===== src/rtl/mult_iter_pkg.sv =====
// Shared definitions for the iterative multiplier. The multi-cycle divider reuses
// the state names.
package mult_iter_pkg;
  localparam int MUL_WIDTH = 32;

  typedef enum logic [1:0] {
    MUL_IDLE = 2'b00,
    MUL_CALC = 2'b01,
    MUL_FIX  = 2'b10
  } mul_state_e;
endpackage


===== src/rtl/mult_iter_abs_neg.sv =====
// Conditional two's complement. It produces operand magnitudes and the signed
// fix-up of the 2W-bit product.
module mult_iter_abs_neg #(
  parameter int WIDTH = 32
) (
  input  logic [WIDTH-1:0] i_in,
  input  logic             i_neg_en,
  output logic [WIDTH-1:0] o_out
);
  assign o_out = i_neg_en ? (~i_in + WIDTH'(1)) : i_in;
endmodule


===== src/rtl/mult_iter.sv =====
// Radix-2 shift-add multiplier for MULT/MULTU. It uses a fixed 33-clock latency
// from the accepted start to the done pulse, and returns the 64-bit product as hi/lo.
module mult_iter
  import mult_iter_pkg::*;
#(
  parameter int WIDTH = MUL_WIDTH
) (
  input  logic             clk,
  input  logic             rst_n,
  input  logic             start,
  input  logic [WIDTH-1:0] a,
  input  logic [WIDTH-1:0] b,
  input  logic             sign,
  output logic             busy,
  output logic             done,
  output logic [WIDTH-1:0] hi,
  output logic [WIDTH-1:0] lo
);
  localparam int CNT_W = $clog2(WIDTH);

  mul_state_e         r_state;
  mul_state_e         w_next;
  logic [WIDTH-1:0]   r_mcand;
  logic [WIDTH-1:0]   r_acc;
  logic [WIDTH-1:0]   r_mplr;
  logic [WIDTH-1:0]   r_hi;
  logic [WIDTH-1:0]   r_lo;
  logic               r_neg;
  logic               r_done;
  logic [CNT_W-1:0]   r_count;
  logic [WIDTH-1:0]   w_mag_a;
  logic [WIDTH-1:0]   w_mag_b;
  logic [WIDTH:0]     w_sum;
  logic [2*WIDTH-1:0] w_result;
  logic               w_last;

  mult_iter_abs_neg #(.WIDTH(WIDTH)) u_abs_a (
    .i_in(a), .i_neg_en(sign & a[WIDTH-1]), .o_out(w_mag_a)
  );
  mult_iter_abs_neg #(.WIDTH(WIDTH)) u_abs_b (
    .i_in(b), .i_neg_en(sign & b[WIDTH-1]), .o_out(w_mag_b)
  );
  mult_iter_abs_neg #(.WIDTH(2*WIDTH)) u_fix (
    .i_in({r_acc, r_mplr}), .i_neg_en(r_neg), .o_out(w_result)
  );

  // The carry is kept as bit WIDTH and shifts back into the accumulator.
  assign w_sum  = {1'b0, r_acc} + (r_mplr[0] ? {1'b0, r_mcand} : {(WIDTH+1){1'b0}});
  assign w_last = (r_count == CNT_W'(WIDTH-1));

  always_ff @(posedge clk or negedge rst_n) begin
    if (!rst_n) r_state <= MUL_IDLE;
    else        r_state <= w_next;
  end

  always_comb begin
    w_next = r_state;
    case (r_state)
      MUL_IDLE: if (start) w_next = MUL_CALC;
      MUL_CALC: if (w_last) w_next = MUL_FIX;
      MUL_FIX:  w_next = MUL_IDLE;
      default:  w_next = MUL_IDLE;
    endcase
  end

  always_ff @(posedge clk or negedge rst_n) begin
    if (!rst_n) begin
      r_mcand <= '0;
      r_acc   <= '0;
      r_mplr  <= '0;
      r_neg   <= 1'b0;
      r_count <= '0;
      r_hi    <= '0;
      r_lo    <= '0;
      r_done  <= 1'b0;
    end else begin
      r_done <= 1'b0;
      case (r_state)
        MUL_IDLE: if (start) begin
          r_mcand <= w_mag_a;
          r_mplr  <= w_mag_b;
          r_acc   <= '0;
          r_neg   <= sign & (a[WIDTH-1] ^ b[WIDTH-1]);
          r_count <= '0;
        end
        MUL_CALC: begin
          r_acc   <= w_sum[WIDTH:1];
          r_mplr  <= {w_sum[0], r_mplr[WIDTH-1:1]};
          r_count <= r_count + CNT_W'(1);
        end
        MUL_FIX: begin
          {r_hi, r_lo} <= w_result;
          r_done       <= 1'b1;
        end
        default: ;
      endcase
    end
  end

  assign busy = (r_state != MUL_IDLE);
  assign done = r_done;
  assign hi   = r_hi;
  assign lo   = r_lo;
endmodule


===== config.mk =====
export PLATFORM = ihp-sg13g2
export DESIGN_NAME = mult_iter
export DESIGN_NICKNAME = d
export VERILOG_FILES = /design/src/rtl/mult_iter_pkg.sv /design/src/rtl/mult_iter_abs_neg.sv /design/src/rtl/mult_iter.sv
export SDC_FILE = /design/constraint.sdc
export NUM_CORES = 1
export LEC_CHECK = 0
export ABC_AREA = 0
export ABC_CLOCK_PERIOD_IN_PS = 2200
export BUFFER_PORTS_ARGS = -buffer_cell sg13g2_buf_4
export CORE_MARGIN = 24
export CORE_UTILIZATION = 55
export CTS_BUF_LIST = sg13g2_buf_16
export DETAILED_ROUTE_END_ITERATION = 10
export PLACE_DENSITY_LB_ADDON = 0.1
export SYNTH_ARGS = -nofsm -noshare
export SYNTH_HDL_FRONTEND = slang
export SYNTH_SLANG_ARGS = --single-unit

===== constraint.sdc =====
create_clock -name clk -period 2.2 [get_ports clk]
set_clock_uncertainty 0.2 [all_clocks]
set_input_delay 0.11 -clock clk [delete_from_list [all_inputs] [get_ports clk]]
set_output_delay 0.11 -clock clk [all_outputs]
set_load 0.005 [all_outputs]

==> results_tabular.tex, run 1 <==
\begin{tabular}{lr}
\hline
Metric & Value \\
\hline
\multicolumn{2}{l}{\textbf{Yosys}} \\
Post-Syn Area & 21700 um\^{}2 \\
Synthesized instance count & 1543 \\
Number of synthesized register bits & 169 \\
Fraction of post-synthesis cell area in the top cell type by area & 0.382 \\
Avg Cell Area, Syn & 14.0 um\^{}2 \\
Fraction of the yosys area taken by sequential cells & 0.382 \\
Leading post-synthesis cells by cell area & sg13g2\_dfrbpq\_1 38\%, sg13g2\_o21ai\_1 9.8\%, sg13g2\_nand2\_1 7.5\%, sg13g2\_xnor2\_1 6.8\%, sg13g2\_xor2\_1 5.2\% \\
Post-synth top area cell & sg13g2\_dfrbpq\_1 \\
Post-synth cell types & 40 \\
Post-Synthesis Net Count & 1611 \\
Dominant synthesized flop cell & sg13g2\_dfrbpq\_1 \\
Warnings, synthesis & 1 \\
\multicolumn{2}{l}{\textbf{Clock network}} \\
Clock sinks & 169 \\
Clock latency reported for the late side of the worst-skew pair & just under 300 ps \\
Clock buffer depth & 3 \\
Number of levels the H-tree was split into & 5 \\
Num CTS Buffers & 49 \\
Clock slew at the register clock pins of the worst setup and hold paths & 20 ps \\
TritonCTS clock tree & built \\
Cell at the root of the clock tree & sg13g2\_buf\_16 \\
\multicolumn{2}{l}{\textbf{STA}} \\
Share of the clock period used by the worst path & 1.04 \\
Unrepaired setup endpoints after global routing & true \\
Final hold violation count & 0 \\
Fin crit period & approximately 2300 ps \\
Rel. slew slack & 0.811 \\
Max Clk Rate & 0.435 GHz \\
Pins over their fanout limit & 1 \\
Final Max Slew Viols & 0 \\
Final setup margin & -98.8 ps \\
Fin Setup TNS & -675 ps \\
Final setup vio count & 16 \\
Transition at the pin with the smallest max-transition slack & approximately 470 ps \\
\multicolumn{2}{l}{\textbf{Worst setup path}} \\
Worst R2R Setup Slack & -100 ps \\
Path depth of the worst reg2reg path & 14 \\
Max stage delay on crit path & 260 ps \\
Launching element type of the critical path & register \\
Highest-delay cell along the critical path & sg13g2\_or4\_2 \\
Crit path cell chain & or4\_2, nor4\_2, nand4\_1, buf\_4, buf\_8, buf\_16, nand3b\_1, or3\_1, nor2\_2, inv\_2, nor3\_2, a21oi\_2, xnor2\_1, o21ai\_1 \\
Worst path arrival time & 2260 ps \\
Type of the worst setup path & register to register \\
CP Max Fanout & 4 \\
Startpoint of the lowest-slack register-to-register path & r\_mplr[0] \\
R2R Path End & hi[1] \\
Required time of the critical path & 2160 ps \\
Crit path capture type & register \\
\multicolumn{2}{l}{\textbf{Detailed routing}} \\
Post-detailed-route count of antenna-violating nets & 0 \\
\# DRC & 0 \\
Violation count after the first detailed-route iteration & just over 800 \\
Pre-Repair DR Iteration Count & 5 \\
Total number of vias & 12391 \\
Vias per cell & about 6.2 \\
Metal2 wire length & 27300 um \\
Top routing layer in use & Metal5 \\
WL Metal4 & 2970 um \\
Metal3 wire length & $\sim$23000 um \\
Avg WL per Cell & 26.8 um \\
Final WL & 53200 um \\
\multicolumn{2}{l}{\textbf{GRT}} \\
Tot GR Track Use & 0.111 \\
Global-route wire length before repair & 81400 um \\
Grt total ovfl & 0 \\
Vias in the first global route & 12133 \\
Pin count of the biggest net entering global routing & 17 \\
Initial antenna violation count & 0 \\
\multicolumn{2}{l}{\textbf{Floorplanning}} \\
Tapcells inserted & 0 \\
Horizontal die dimension & roughly 250 um \\
Vertical die dimension & 246 um \\
I/O pin count & 134 \\
Total die area & 60700 um\^{}2 \\
Total number of placement rows & 51 \\
Initial standard-cell utilization of the core & 0.567 \\
Area of the core & 38200 um\^{}2 \\
\multicolumn{2}{l}{\textbf{Place}} \\
Routability cong. & around 0.54 \\
Worst slack, placed & -116 ps \\
Dpl cells & approximately 1800 \\
Count of input and output buffers & 133 \\
DP Wirelength & around 40000 um \\
\multicolumn{2}{l}{\textbf{Layout}} \\
Fraction of final layout cells sized beyond drive strength 1 & 0.151 \\
Commonest non-fill, non-tap cell in the layout & sg13g2\_buf\_1 \\
Commonest non-fill, non-tap cells in the layout & 267 x sg13g2\_buf\_1, 233 x sg13g2\_o21ai\_1, 217 x sg13g2\_nand2\_1 \\
Diode count & 0 \\
Total area of multi-input combinational cells & 11800 um\^{}2 \\
Area growth from synthesis to layout & 31.8\% \\
Reg area & 8280 um\^{}2 \\
Non-filler instance count after layout & about 2000 \\
Fillers & 1732 \\
Nets@finish & 2049 \\
\multicolumn{2}{l}{\textbf{Power and ir drop}} \\
P\_leak & 0.836 uW \\
Overall power & 17100 uW \\
Ratio of total power to cell area & about 600 nW/um\^{}2 \\
Highest ir drop seen on vdd & $\sim$0.024 V \\
\multicolumn{2}{l}{\textbf{Run status}} \\
Run status & finished with violations \\
Failing checks & fanout limit, setup timing \\
\multicolumn{2}{l}{\textbf{Flow run}} \\
Number of maximum-capacitance violations & 0 \\
\multicolumn{2}{l}{\textbf{Min path}} \\
Worst min-delay path category & primary input to asynchronous set/reset pin \\
\hline
\end{tabular}
-- critical path, delay by kind of cell, from the launching register on --
kind	cells	cell delay, ps
simple gates	7	1140
buf+inv	4	330
flops	1	190
compound gates	2	180
xor+xnor	1	120
-- worst max-delay path by stage --
| stage | startpoint | end | depth (start not counted) |
|---|---|---|---|
| global placement | r_mplr[0] | r_acc[25] | 12 |
| global route | r_mplr[0] | hi[31] | 12 |
| detailed placement | r_mplr[0] | hi[31] | 12 |
| CTS | r_mplr[0] | hi[31] | 12 |
| finish | r_mplr[0] | hi[1] | 14 |
| floorplan | r_mplr[1] | hi[31] | 13 |
-- power breakdown --
group          internal (uW)  switching, uW  total [uW]
sequential              5490            736        6220
clock                   3240           1250        4480
combinational           2720           3630        6350
total                  11400           5610       17100
-- sequential cells by signal, indices dropped and copies added (netlist names) --
register / flops
r_mcand: 32
hi: 32
r_neg: 1
r_count: 5
done: 1
lo: 32
r_state: 2
r_acc: 32
r_mplr: 32
-- metal layers --
| layer | vias to the layer above | track usage |
|---|---|---|
| Metal4 | 2 | 0.00226 |
| Metal5 | - | 0 |
| Metal2 | 5688 | 0.280 |
| Metal1 | 6227 | - |
| Metal3 | 474 | 0.175 |
-- stage by stage --
step	hold slack, ps	area, um^2	utilization
after detailed placement	79.4	24300	0.635
after global placement	75.1	24300	0.635
after global routing	14.4	28500	0.747
after CTS	0.224	28000	0.732
final	20.2	28500	0.747
after floorplan	7.01	21700	-
-- synth_stat cells, types with 6 or more instances --
| library cell | n |
|---|---|
| sg13g2_dfrbpq_1 | 169 |
| sg13g2_nor2b_1 | 12 |
| sg13g2_a22oi_1 | 73 |
| sg13g2_buf_2 | 15 |
| sg13g2_nand2_1 | 225 |
| sg13g2_or2_1 | 26 |
| sg13g2_and2_1 | 32 |
| sg13g2_a21oi_1 | 50 |
| sg13g2_o21ai_1 | 233 |
| sg13g2_nor4_1 | 15 |
| sg13g2_nand4_1 | 20 |
| sg13g2_nand3b_1 | 13 |
| sg13g2_xnor2_1 | 102 |
| sg13g2_nand3_1 | 28 |
| sg13g2_inv_1 | 75 |
| sg13g2_nor3_1 | 40 |
| sg13g2_or3_1 | 10 |
| sg13g2_a21o_1 | 19 |
| sg13g2_nor2_1 | 118 |
| sg13g2_xor2_1 | 78 |
| sg13g2_a221oi_1 | 13 |
| sg13g2_buf_1 | 98 |
| sg13g2_buf_8 | 20 |
| sg13g2_nand2b_1 | 13 |
| sg13g2_or4_1 | 6 |
| sg13g2_nor4_2 | 6 |
-- cells by family after synthesis --
| family | share of synthesized area |
|---|---|
| xor+xnor | 0.121 |
| flops | 0.382 |
| buf+inv | 0.0862 |
| compound gates | 0.176 |
| mux | 0.00335 |
| simple gates | 0.231 |
-- cell type report --
type	count	share of cell area
Multi-Input combinational cell	1157	0.412
Sequential cell	169	0.290
Timing Repair Buffer	526	0.202
Clock buffer	49	0.0779
Inverter	78	0.0155
Clock inverter	9	0.00172
-- what timing repair did --
action                                  CTS  global route
setup buffers                            12            32
hold buffers                             81             0
resized for setup                        12            75
pin swaps                                15            71
endpoints found under the setup margin   26            54
hold endpoints to repair                 64             0
cloned                                    0             0
Power figures use the tool's default switching activity.
==> run 2: changes to the inputs <==
Settings changed: CORE_ASPECT_RATIO set to 1.5, CTS_BUF_LIST sg13g2_buf_16 to unset.
==> run 2 against run 1 <==
The run still ends with fanout limit, setup timing unresolved. First-iteration DRC count decreased by 3.5%. Non-clock buffer count up 53. Fmax increased by 2.1%. Clock power decreased by 29%. Register-to-register slack better by 50 ps. Sequential cell count is the same. Sequential share of layout area increased by 0.34 points. Design area fell by 1.0%.
==> results_tabular.tex, run 2 (same netlist as run 1, synthesis figures left out) <==
\begin{tabular}{lr}
\hline
Metric & Value \\
\hline
\multicolumn{2}{l}{\textbf{Floorplanning}} \\
Area of the core & 38500 um\^{}2 (+0.80\%) \\
Horizontal die dimension & 210 um (-15\%) \\
I/O pin count & 134 (unchanged) \\
Initial standard-cell utilization of the core & 0.562 (-0.00449) \\
Vertical die dimension & 291 um (+18\%) \\
Tapcells inserted & 0 (unchanged) \\
Total number of placement rows & 63 (+24\%) \\
Total die area & 61100 um\^{}2 (+0.65\%) \\
\multicolumn{2}{l}{\textbf{Clock network}} \\
Clock latency reported for the late side of the worst-skew pair & 380 ps (+90 ps) \\
Clock slew at the register clock pins of the worst setup and hold paths & 30 ps (about the same) \\
Clock sinks & 169 (unchanged) \\
Num CTS Buffers & 49 (unchanged) \\
Clock buffer depth & 3 (unchanged) \\
TritonCTS clock tree & built \\
Number of levels the H-tree was split into & 5 (unchanged) \\
Cell at the root of the clock tree & sg13g2\_buf\_8 \\
\multicolumn{2}{l}{\textbf{Min path}} \\
Worst min-delay path startpoint & a[7] \\
Worst min-delay path category & primary input to register \\
\multicolumn{2}{l}{\textbf{Layout}} \\
Fraction of final layout cells sized beyond drive strength 1 & 0.146 (-0.00540) \\
Fillers & 1770 (+2.2\%) \\
Total area of multi-input combinational cells & 11800 um\^{}2 (-0.18\%) \\
Commonest non-fill, non-tap cell in the layout & sg13g2\_buf\_1 \\
Commonest non-fill, non-tap cells in the layout & 305 x sg13g2\_buf\_1, 233 x sg13g2\_o21ai\_1, 219 x sg13g2\_nand2\_1 \\
Layout Cell Area excl Fill & 28200 um\^{}2 (-1.0\%) \\
Reg area & 8290 um\^{}2 (+0.11\%) \\
Area growth from synthesis to layout & 30.4\% \\
Diode count & 0 (unchanged) \\
Nets@finish & 2102 (+2.6\%) \\
\multicolumn{2}{l}{\textbf{Detailed routing}} \\
Violation count after the first detailed-route iteration & 783 (-3.5\%) \\
\# DRC & 0 (unchanged) \\
Final WL & 50200 um (-5.7\%) \\
Pre-Repair DR Iteration Count & 5 (unchanged) \\
Avg WL per Cell & 24.6 um (-8.1\%) \\
Vias per cell & 6.02 (-3.4\%) \\
Total number of vias & 12289 (-0.82\%) \\
Post-detailed-route count of antenna-violating nets & 0 (unchanged) \\
\multicolumn{2}{l}{\textbf{GRT}} \\
Vias in the first global route & 11490 (-5.3\%) \\
Initial antenna violation count & 0 (unchanged) \\
Grt total ovfl & 0 (unchanged) \\
Tot GR Track Use & 0.105 (-0.00642) \\
Global-route wire length before repair & 76200 um (-6.3\%) \\
Pin count of the biggest net entering global routing & 17 (unchanged) \\
\multicolumn{2}{l}{\textbf{Power and ir drop}} \\
Switching power summed over all nets & 5280 uW (-5.9\%) \\
Highest ir drop seen on vdd & 0.0170 V (-30\%) \\
Overall power & 15800 uW (-7.4\%) \\
Relative contribution of sequential cells to total power & 0.395 (+0.030) \\
P\_leak & 0.857 uW (+2.5\%) \\
Ratio of total power to cell area & 559 nW/um\^{}2 (-6.4\%) \\
Clock network power share & 0.201 (-0.062) \\
Combinational Power Share & 0.404 (+0.032) \\
Net Sw Frac & 0.335 (+0.00550) \\
Internal power consumption & 10500 uW (-8.2\%) \\
\multicolumn{2}{l}{\textbf{Place}} \\
Routability cong. & 0.559 (+4.0\%) \\
Count of input and output buffers & 133 (unchanged) \\
Standard cell area after detailed placement & 24400 um\^{}2 (+0.74\%) \\
DP Wirelength & 37700 um (-3.6\%) \\
\multicolumn{2}{l}{\textbf{Run status}} \\
Run status & finished with violations \\
Failing checks & fanout limit, setup timing \\
\multicolumn{2}{l}{\textbf{STA}} \\
Unrepaired setup endpoints after global routing & true \\
Final setup vio count & 3 (-13) \\
Final setup margin & -52.5 ps (+46.3 ps) \\
Fin Setup TNS & -113 ps (+563 ps) \\
Share of the clock period used by the worst path & 1.02 (-0.0211) \\
Max Clk Rate & 0.444 GHz (+2.1\%) \\
Worst slack on hold paths & 13.0 ps (-7.27 ps) \\
Transition at the pin with the smallest max-transition slack & 405 ps (-69.2 ps) \\
Pins over their fanout limit & 1 (unchanged) \\
Fin crit period & 2250 ps (-46.3 ps) \\
Final Max Slew Viols & 0 (unchanged) \\
Rel. slew slack & 0.839 (+0.0276) \\
Final hold violation count & 0 (unchanged) \\
\multicolumn{2}{l}{\textbf{Worst setup path}} \\
Startpoint of the lowest-slack register-to-register path & r\_mplr[0] \\
Worst path arrival time & 2310 ps (+50 ps) \\
Launching element type of the critical path & register \\
Type of the worst setup path & register to register \\
Crit path capture type & register \\
Required time of the critical path & 2260 ps (+100 ps) \\
CP Launch Point & r\_mplr[0] \\
CP Max Fanout & 4 (unchanged) \\
\multicolumn{2}{l}{\textbf{Flow run}} \\
Number of maximum-capacitance violations & 0 (unchanged) \\
\hline
\end{tabular}
run 2: cell count changes in the layout (fill, tap and decap cells not counted), sizes merged:
cell and change:
buf +38, dlygate4sd2 -2, dlygate4sd3 +17
run 2: critical path: stages, from the launching register on:
cell and delay [ps]:
sg13g2_dfrbpq_2 230, sg13g2_buf_2 100, sg13g2_inv_2 30, sg13g2_or4_1 200
sg13g2_a221oi_1 160, sg13g2_and4_2 250, sg13g2_a221oi_1 130, sg13g2_o21ai_1 120
sg13g2_buf_2 110, sg13g2_o21ai_1 120, sg13g2_a221oi_1 200, sg13g2_nor2_2 80
sg13g2_buf_2 90, sg13g2_a21o_1 100, sg13g2_nand3_1 30
run 2: timing repair:
action / in CTS / in global routing
hold buffers: 102 / 1
setup buffers: 24 / 31
endpoints found under the hold margin: 90 / 1
endpoints found under the setup margin: 16 / 38
gates resized for setup: 14 / 61
pin swaps: 14 / 68
run 2: layout make-up:
class,count,share of cell area
inverter,78,0.0154
multi-input combinational,1157,0.416
timing repair buffer,579,0.220
sequential,169,0.294
clock inverter,9,0.00173
clock buffer,49,0.0532
run 2: through the flow:
step	cells	setup WS [ps]	util
after global routing	2041	-155	0.733
final	2041	-52.5	0.733
after CTS	2019	-4.58	0.724
after floorplan	1543	26.2	-
after global placement	1837	-55.9	0.634
after detailed placement	1837	-118	0.634
run 2: layer usage:
metal   vias to the layer above  GRT usage  routed length (um)  share of wire
Metal1                     6330          -                   -              -
Metal2                     5547      0.277               27500           0.55
Metal4                        2    0.00734                2800          0.056
Metal5                        -          0                  24        0.00048
Metal3                      410      0.150               19900           0.40
run 2: path summary, 6_finish.rpt:
path | to | slack [ps] | cells past startpoint
max | r_acc[29] | -50 | 14
max reg2reg | r_acc[29] | -50 | 14
max in group asynchronous | lo[5] | 990 | 5
min in group asynchronous | r_mplr[22] | 310 | 3
min | r_mcand[8] | 10 | 5
min reg2reg | hi[8] | 80 | 2
run 2: power by group through the flow:
stage	clock (uW)	sequential, uW	combinational (uW)
4_1_cts	3190	6190	6090
3_5_place_dp	0	6220	5770
2_1_floorplan	0	5790	4620
5_1_grt	3350	6330	7020
6_report	3180	6230	6380
3_3_place_gp	0	6210	5650
